File: src/rtl/program_loader_pkg.sv
// Shared types for the program loader: FSM state encoding, default HLT opcode
// and a small elaboration-time helper.
package program_loader_pkg;

    typedef enum logic [2:0] {
        ST_IDLE,
        ST_LOAD,
        ST_FILL,
        ST_RELEASE,
        ST_RUN,
        ST_DONE
    } state_t;

    localparam logic [7:0] HLT_OPCODE_DEF = 8'h0A;

    function automatic int max_int(input int a, input int b);
        return (a > b) ? a : b;
    endfunction

endpackage

File: src/rtl/program_loader_run_watchdog.sv
// run_watchdog: up-counter that is loaded with zero and flags terminal count.
// Ports: clk, clear (sync reset), load (restart at 0), inc (count up),
//        terminal (compare value), tc (count == terminal).
module run_watchdog #(
    parameter int W = 8
) (
    input  logic         clk,
    input  logic         clear,
    input  logic         load,
    input  logic         inc,
    input  logic [W-1:0] terminal,
    output logic         tc
);

    logic [W-1:0] count;

    always_ff @(posedge clk) begin
        if (clear) begin
            count <= '0;
        end else if (load) begin
            count <= '0;
        end else if (inc) begin
            count <= count + 1'b1;
        end
    end

    assign tc = (count == terminal);

endmodule

File: src/rtl/program_loader.sv
// program_loader: streams a program into CPU RAM from address 0, holds the CPU
// in clear while loading, releases it and watches for HLT or a run timeout.
// Ports: clk, clear (sync reset); start; in_valid/in_data/in_last/in_ready
//        stream; ram_we/ram_addr/ram_wdata RAM write; cpu_instr from CPU;
//        cpu_clear to CPU; busy, halted, timeout, overflow status.
// Build option: define ZERO_FILL_EN to zero the RAM above the last loaded byte.
module program_loader
    import program_loader_pkg::*;
#(
    parameter int                ADDR_W     = 4,
    parameter int                DATA_W     = 8,
    parameter logic [DATA_W-1:0] HLT_OPCODE = DATA_W'(HLT_OPCODE_DEF),
    parameter int                CLEAR_CYC  = 2,
    parameter int                MAX_RUN    = 150
) (
    input  logic              clk,
    input  logic              clear,
    input  logic              start,
    input  logic              in_valid,
    input  logic [DATA_W-1:0] in_data,
    input  logic              in_last,
    output logic              in_ready,
    output logic              ram_we,
    output logic [ADDR_W-1:0] ram_addr,
    output logic [DATA_W-1:0] ram_wdata,
    input  logic [DATA_W-1:0] cpu_instr,
    output logic              cpu_clear,
    output logic              busy,
    output logic              halted,
    output logic              timeout,
    output logic              overflow
);

    localparam int CNT_W = $clog2(max_int(MAX_RUN, CLEAR_CYC) + 1);
    localparam logic [ADDR_W:0]  TOP      = {1'b0, {ADDR_W{1'b1}}};
    localparam logic [CNT_W-1:0] REL_LAST = CNT_W'(CLEAR_CYC - 1);
    localparam logic [CNT_W-1:0] RUN_LAST = CNT_W'(MAX_RUN - 1);

    state_t            state, state_d;
    logic [ADDR_W:0]   addr_cnt;
    logic              wr_en;
    logic [DATA_W-1:0] wr_data;
    logic              cnt_clr, cnt_inc;
    logic              clr_flags, set_halt, set_to, set_ovf;
    logic              wd_load, wd_inc, wd_tc;
    logic [CNT_W-1:0]  wd_term;

    // One counter times both the clear hold and the run window.
    run_watchdog #(.W(CNT_W)) u_wd (
        .clk      (clk),
        .clear    (clear),
        .load     (wd_load),
        .inc      (wd_inc),
        .terminal (wd_term),
        .tc       (wd_tc)
    );

    always_ff @(posedge clk) begin
        if (clear) begin
            state     <= ST_IDLE;
            addr_cnt  <= '0;
            ram_we    <= 1'b0;
            ram_addr  <= '0;
            ram_wdata <= '0;
            halted    <= 1'b0;
            timeout   <= 1'b0;
            overflow  <= 1'b0;
        end else begin
            state  <= state_d;
            ram_we <= wr_en;
            if (wr_en) begin
                ram_addr  <= addr_cnt[ADDR_W-1:0];
                ram_wdata <= wr_data;
            end
            if (cnt_clr) begin
                addr_cnt <= '0;
            end else if (cnt_inc) begin
                addr_cnt <= addr_cnt + 1'b1;
            end
            if (clr_flags) begin
                halted   <= 1'b0;
                timeout  <= 1'b0;
                overflow <= 1'b0;
            end else begin
                if (set_halt) halted   <= 1'b1;
                if (set_to)   timeout  <= 1'b1;
                if (set_ovf)  overflow <= 1'b1;
            end
        end
    end

    always_comb begin
        state_d   = state;
        wr_en     = 1'b0;
        wr_data   = in_data;
        cnt_clr   = 1'b0;
        cnt_inc   = 1'b0;
        clr_flags = 1'b0;
        set_halt  = 1'b0;
        set_to    = 1'b0;
        set_ovf   = 1'b0;
        wd_load   = 1'b0;
        wd_inc    = 1'b0;
        wd_term   = RUN_LAST;
        unique case (state)
            ST_IDLE, ST_DONE: begin
                if (start) begin
                    state_d   = ST_LOAD;
                    cnt_clr   = 1'b1;
                    clr_flags = 1'b1;
                end
            end
            ST_LOAD: begin
                if (in_valid) begin
                    wr_en   = 1'b1;
                    cnt_inc = 1'b1;
                    if (in_last) begin
`ifdef ZERO_FILL_EN
                        if (addr_cnt != TOP) begin
                            state_d = ST_FILL;
                        end else begin
                            state_d = ST_RELEASE;
                            wd_load = 1'b1;
                        end
`else
                        state_d = ST_RELEASE;
                        wd_load = 1'b1;
`endif
                    end else if (addr_cnt == TOP) begin
                        // Last slot taken with more to come: keep CPU frozen.
                        set_ovf = 1'b1;
                        state_d = ST_DONE;
                    end
                end
            end
            ST_FILL: begin
`ifdef ZERO_FILL_EN
                wr_en   = 1'b1;
                wr_data = '0;
                cnt_inc = 1'b1;
                if (addr_cnt == TOP) begin
                    state_d = ST_RELEASE;
                    wd_load = 1'b1;
                end
`else
                state_d = ST_IDLE;
`endif
            end
            ST_RELEASE: begin
                wd_term = REL_LAST;
                if (wd_tc) begin
                    state_d = ST_RUN;
                    wd_load = 1'b1;
                end else begin
                    wd_inc = 1'b1;
                end
            end
            ST_RUN: begin
                // HLT takes priority over the final timeout cycle.
                if (cpu_instr == HLT_OPCODE) begin
                    set_halt = 1'b1;
                    state_d  = ST_DONE;
                end else if (wd_tc) begin
                    set_to  = 1'b1;
                    state_d = ST_DONE;
                end else begin
                    wd_inc = 1'b1;
                end
            end
            default: state_d = ST_IDLE;
        endcase
    end

    assign in_ready  = (state == ST_LOAD);
    assign cpu_clear = (state != ST_RUN);
    assign busy      = (state != ST_IDLE) && (state != ST_DONE);

endmodule
File: config.mk
export PLATFORM = ihp-sg13g2
export DESIGN_NAME = program_loader
export DESIGN_NICKNAME = d
export VERILOG_FILES = /design/src/rtl/program_loader_pkg.sv /design/src/rtl/program_loader_run_watchdog.sv /design/src/rtl/program_loader.sv
export SDC_FILE = /design/constraint.sdc
export NUM_CORES = 1
export LEC_CHECK = 0
export BUFFER_PORTS_ARGS = -buffer_cell sg13g2_buf_1
export CAP_MARGIN = 10
export CELL_PAD_IN_SITES_DETAIL_PLACEMENT = 1
export CELL_PAD_IN_SITES_GLOBAL_PLACEMENT = 2
export CORE_UTILIZATION = 35
export DETAILED_ROUTE_END_ITERATION = 7
export PLACE_DENSITY_LB_ADDON = 0.1
export SYNTH_ARGS = -nofsm -noshare
export SYNTH_HDL_FRONTEND = slang
export SYNTH_SLANG_ARGS = --single-unit
File: constraint.sdc
create_clock -name clk -period 1.3 [get_ports clk]
set_input_delay 0.195 -clock clk [delete_from_list [all_inputs] [get_ports clk]]
set_output_delay 0.195 -clock clk [all_outputs]
set_load 0.005 [all_outputs]
Word level (Yosys, flattened, before mapping)
Index checks and enable logic that the tools add are counted.
- $add $sub $neg: 2
- eq/ne operators: 14
- muxes and demuxes: 28
- reductions and logical operators: 7
- operators by type and width (kind ; count):
    $mux W3 ; 7
    $mux W1 ; 17
    $pmux W3 S4 ; 1
    $add A8 B1 Y8 const B ; 1
    $eq A8 B4 Y1 const B ; 1
    $eq A8 B8 Y1 ; 1
    $mux W8 ; 1
    $eq A3 B3 Y1 const B ; 2
    $ne A3 B2 Y1 const B ; 2
    $ne A3 B3 Y1 const B ; 2
    $reduce_or A2 Y1 ; 3
    $add A5 B1 Y5 const B ; 1
    $eq A5 B4 Y1 const B ; 1
    $reduce_and A5 Y1 ; 1
    $ne A2 B2 Y1 const B ; 2
    $pmux W1 S2 ; 2
    $eq A3 B1 Y1 const B ; 1
    $eq A3 B2 Y1 const B ; 1
    $logic_not A3 Y1 ; 1
    $reduce_bool A3 Y1 ; 1
    $ne A2 B1 Y1 const B ; 1
    $logic_and A1 B1 Y1 ; 1
- bits in registers: 32
- input bits: 21
- output and inout port bits: 19
- logic and storage cells: 60

Depth between registers and ports, before layout
- word-level depth: 6
- gate-level depth with buffers: 7

Hierarchy
A second synthesis with hierarchy kept.
- cell total of the unflattened synthesis: 177
- area total of the unflattened synthesis: 2964.7 um^2
- by module, submodules not included (module ; instances ; cells each ; area an instance (um^2) ; seq. area each (um^2)):
    program_loader ; 1 ; 127 ; 2119.2 ; 1175.7
    run_watchdog ; 1 ; 50 ; 845.5 ; 391.9

Worst setup path before layout
OpenSTA, ideal clock, no wires.
- path type: in2reg
- from: input port cpu_instr[6]
- to: register u_wd.count[6]
- library setup time: 120 ps
- arrival time: 1045 ps
- required time: 1180 ps
- slack: 135 ps
- stages: 7
- buffers on the path: 1
- path through: nor4_2 nand4_1 a21oi_2 o21ai_1 o21ai_1 buf_2 nor2_1
- word-level cells in the longest chain between the ends: 3
- RTL lines (item ; RTL line ; RTL):
    start: declaration ; program_loader.sv:26 ; input logic [DATA_W-1:0] cpu_instr,
    $eq A8 B4 Y1 ; program_loader.sv:160 ; if (cpu_instr == HLT_OPCODE) begin
    $mux W1 ; program_loader.sv:160 ;
    $pmux W1 S2 ; program_loader.sv:105 ; unique case (state)
    end signal: assignment ; program_loader_run_watchdog.sv:23 ; count <= count + 1'b1;
    end: declaration ; program_loader_run_watchdog.sv:15 ; logic [W-1:0] count;
Every way passes these cells.
A chain may end at the register's enable or synchronous reset.

Final worst setup path
- from: register state[2]
- to: register u_wd.count[7]
- word-level cells in the longest chain between the ends: 6
- RTL lines (item ; RTL line ; RTL):
    start: declaration ; program_loader.sv:39 ; state_t state, state_d;
    start signal: assignment ; program_loader.sv:69 ; state <= state_d;
    $eq A3 B2 Y1 ; program_loader.sv:105 ;
    $mux W8 ; program_loader.sv:105 ;
    $eq A8 B8 Y1 ; program_loader_run_watchdog.sv:27 ; assign tc = (count == terminal);
    $mux W1, on equally long branches ; program_loader.sv:151, program_loader.sv:163 ;
    $mux W1 / $pmux W1 S2 (equally long branches) ; program_loader.sv:160, program_loader.sv:105 ;
    $pmux W1 S2 / $reduce_or A2 Y1 (equally long branches) ; - ;
Parallel ways exist; a longest one is shown, timed or not.

==> run_results.csv <==
group,metric,value,unit
run_status,status,"complete, no violations",
grt,grt-busiest-layer,"Metal2",
grt,overflow,0,
sta,hold_viol_final,0,
sta,slew_headroom,90.91,%
logic_synthesis,syn_area,2858,um^2
placed_design,numPortBuffers,39,
floorplanning,pin_count,40,
critical_path,r2r_start,"state[2]",
power,leakagePower,0.2473,uW
clock_tree,cts-root-buf,"buf_4",
final_layout,syn2layout_area_growth,25.78,%
floorplanning,start_util,36.62,%
grt,grt_pass1_vias,1498,
grt,grtUsagemetal2,14.95,%
sta,tns,0,ns
final_layout,num_antenna_cells,0,
clock_tree,cts_tree,"built",
logic_synthesis,ys_types,29,
grt,grt_pass1_wl,9194,um
route,wire_per_inst,22.21,um
power,switching_share,18.89,%
power,p_sw,413.9,uW
sta,drv_fanout,0,
clock_tree,cts_buffers,9,
floorplanning,rows,23,
sta,setup_viol,0,
grt,metal3_usage,7.895,%
floorplanning,die_h,125.4,um
route,ant_nets,0,
critical_path,cp.required,1.40,ns
worst_hold_path,min_to,"ram_wdata[6]",
power,p_int,1777,uW
critical_path,endpoint_kind,"flip-flop",
grt,grt_max_degree,9,
route,via_per_inst,5.150,
power,clkPwrFrac,21.6,%
grt,antenna_found_initial,0,
critical_path,r2r_cells,8,
power,pwr-share-seq,65.3,%
flow_run,cap_viol_max_count,0,
clock_tree,clock_sinks,32,
route,routed_wl,5774,um
logic_synthesis,synthCells,174,
sta,fmax,835.9,MHz
sta,rsz0062_at_grt,"true",
sta,slew_violations,0,
power,pwr-share-comb,13.1,%
logic_synthesis,ys_seq_elements,32,
clock_tree,htreeDepth,3,
final_layout,fillers,577,
route,drc,0,
placed_design,gp_congestion,0.4725,
clock_tree,ctsHoldBuffers,0,
grt,track_usage,5.480,%
floorplanning,coreArea,7804,um^2
sta,hold_slack,0.1409,ns
sta,finClkSkew,0.003187,ns
floorplanning,n_tap_cell,0,
sta,finalCriticalPeriod,1.196,ns
route,drt_pass1_iterations,4,
route,drtIter0Drc,46,
placed_design,dp_hpwl,4697,um
critical_path,reg2reg_slack,0.10,ns
worst_hold_path,min_from,"in_data[6]",
final_layout,nNetsFinal,283,
logic_synthesis,ys_seq_area_share,54.86,%
logic_synthesis,synth_warnings,1,
logic_synthesis,syn_area_per_cell,16.42,um^2
critical_path,crit_fanout,6,
power,p_per_area,609.6,nW/um^2
worst_hold_path,hold_path_class,"input pin to flip-flop",
sta,post-route-period-util,92.03,%
final_layout,final_layout_size_suffix_gt1_share,9.615,%
critical_path,critPathKind,"flip-flop to flip-flop",
route,vias,1339,
clock_tree,clk_pin_slew_worst_paths,0.04,ns
critical_path,crit_path_start_kind,"flip-flop",
worst_hold_path,whs_path_depth,3,
grt,grt.metal4_usage,0,%
floorplanning,die_area,15720,um^2
critical_path,r2r_end,"u_wd.count[7]",
power,vdd_drop_max,4.472,mV
sta,worst_slew_pin_slew,0.2278,ns
critical_path,crit_arrival,1.29,ns
clock_tree,insertion_delay,0.22,ns
floorplanning,die_w,125.4,um
clock_tree,cts_buffer_depth,2,
-- routing by layer --
| layer | part of all wire [%] | routed length, um |
|---|---|---|
| Metal2 | 59 | 3396 |
| Metal3 | 40 | 2333 |
| Metal4 | 0.76 | 44 |
| Metal5 | 0 | 0 |
-- logic make-up after synthesis --
family | count (synthesis) | share of synthesized area [%]
xor+xnor | 10 | 5.079
mux | 1 | 0.6349
other cells | 1 | 0.2540
buf+inv | 19 | 4.191
compound gates | 32 | 11.05
flops | 32 | 54.86
simple gates | 79 | 23.94
-- stage by stage --
stage	utilization, %	instance area (um^2)	power, uW	instances	setup WS, ns
after floorplan	-	3083	1613	205	0.1350
after global placement	43.50	3395	1707	247	0.04917
after detailed placement	43.50	3395	1719	247	0.02998
after CTS	45.18	3525	2200	256	0.04078
after global routing	46.06	3594	2303	260	-0.02820
final	46.06	3594	2191	260	0.1037
-- worst max-delay path, stage by stage (launching register included) --
cell and delay (ns):
dfrbpq_2 0.20, nand3b_1 0.12, or4_1 0.18, a21oi_2 0.12, buf_1 0.12, nor4_2 0.05, buf_2 0.10, a21o_1 0.12
a21oi_1 0.06
-- final cells by class --
type	count	area, um^2	share of cell area (%)
Clock buffer	9	130.6	3.635
Tie cell	32	232.2	6.461
Inverter	11	59.88	1.666
Timing Repair Buffer	54	411.9	11.46
Multi-Input combinational cell	122	1187	33.01
Sequential cell	32	1573	43.77
-- power groups by stage --
stage | Combinational [uW] | Clock (uW) | Sequential (uW)
after floorplan | 176 | 0 | 1440
final | 287 | 474 | 1430
after global routing | 330 | 541 | 1430
after CTS | 279 | 495 | 1430
after detailed placement | 277 | 0 | 1440
after global placement | 268 | 0 | 1440
-- repair_timing --
| action | 4_1_cts | 5_1_grt |
|---|---|---|
| setup buffers | 0 | 4 |
| resized for setup | 0 | 12 |
| setup endpoints to repair | 0 | 11 |
-- placed cells by master (no fill, tap or decap), drive strengths merged, types with 2 or more instances in the layout --
| cell type | Yosys | final |
|---|---|---|
| xor2 | 4 | 4 |
| nor2b | 5 | 5 |
| nor2 | 17 | 17 |
| and3 | 2 | 2 |
| nand4 | 3 | 3 |
| a21o | 2 | 2 |
| buf | 8 | 63 |
| nand2 | 30 | 30 |
| nand3 | 4 | 4 |
| or3 | 2 | 2 |
| nand3b | 2 | 2 |
| inv | 11 | 11 |
| a21oi | 21 | 21 |
| nor4 | 5 | 5 |
| and2 | 4 | 4 |
| nor3 | 2 | 2 |
| tiehi | 1 | 32 |
| dfrbpq | 32 | 32 |
| xnor2 | 6 | 6 |
| o21ai | 7 | 7 |
-- Yosys cell counts --
master     n  area, um^2
nor2_1    17       123.4
a221oi_1   1       14.52
and3_1     2       25.40
o21ai_1    7       63.50
nand3b_1   2       25.40
tiehi      1       7.258
a21oi_2    2       29.03
buf_2      1       9.072
mux2_1     1       18.14
nor2b_1    5       45.36
a21o_1     2       25.40
a21oi_1   19       172.4
nand4_1    3       32.66
or4_1      1       14.52
nor4_2     1       21.77
or3_1      2       25.40
buf_1      7       50.80
xor2_1     4       58.06
nor4_1     4       43.55
or2_1      1       9.072
a22oi_1    1       10.85
nand2_1   30       217.7
dfrbpq_1  32        1568
xnor2_1    6       87.09
nand3_1    4       36.29
inv_1     11       59.88
and2_1     4       36.29
nor3_1     2       18.14
nand2b_1   1       9.072
-- flip-flops by register name, indices dropped and copies added (netlist names) --
register    cells
addr_cnt        5
halted          1
overflow        1
ram_addr        4
ram_wdata       8
ram_we          1
state           3
timeout         1
u_wd.count      8
-- worst max-delay path by stage --
stage / slack [ns] / from / cells after the start / to
final: 0.10 / state[2] / 8 / u_wd.count[7]
after global routing: -0.03 / state[2] / 8 / u_wd.count[7]
after CTS: 0.04 / state[0] / 7 / u_wd.count[6]
after detailed placement: 0.03 / cpu_instr[7] / 8 / u_wd.count[1]
after global placement: 0.05 / state[1] / 8 / u_wd.count[7]
after floorplan: 0.13 / cpu_instr[6] / 7 / u_wd.count[6]
No activity file was read; power rests on OpenSTA's default activity.
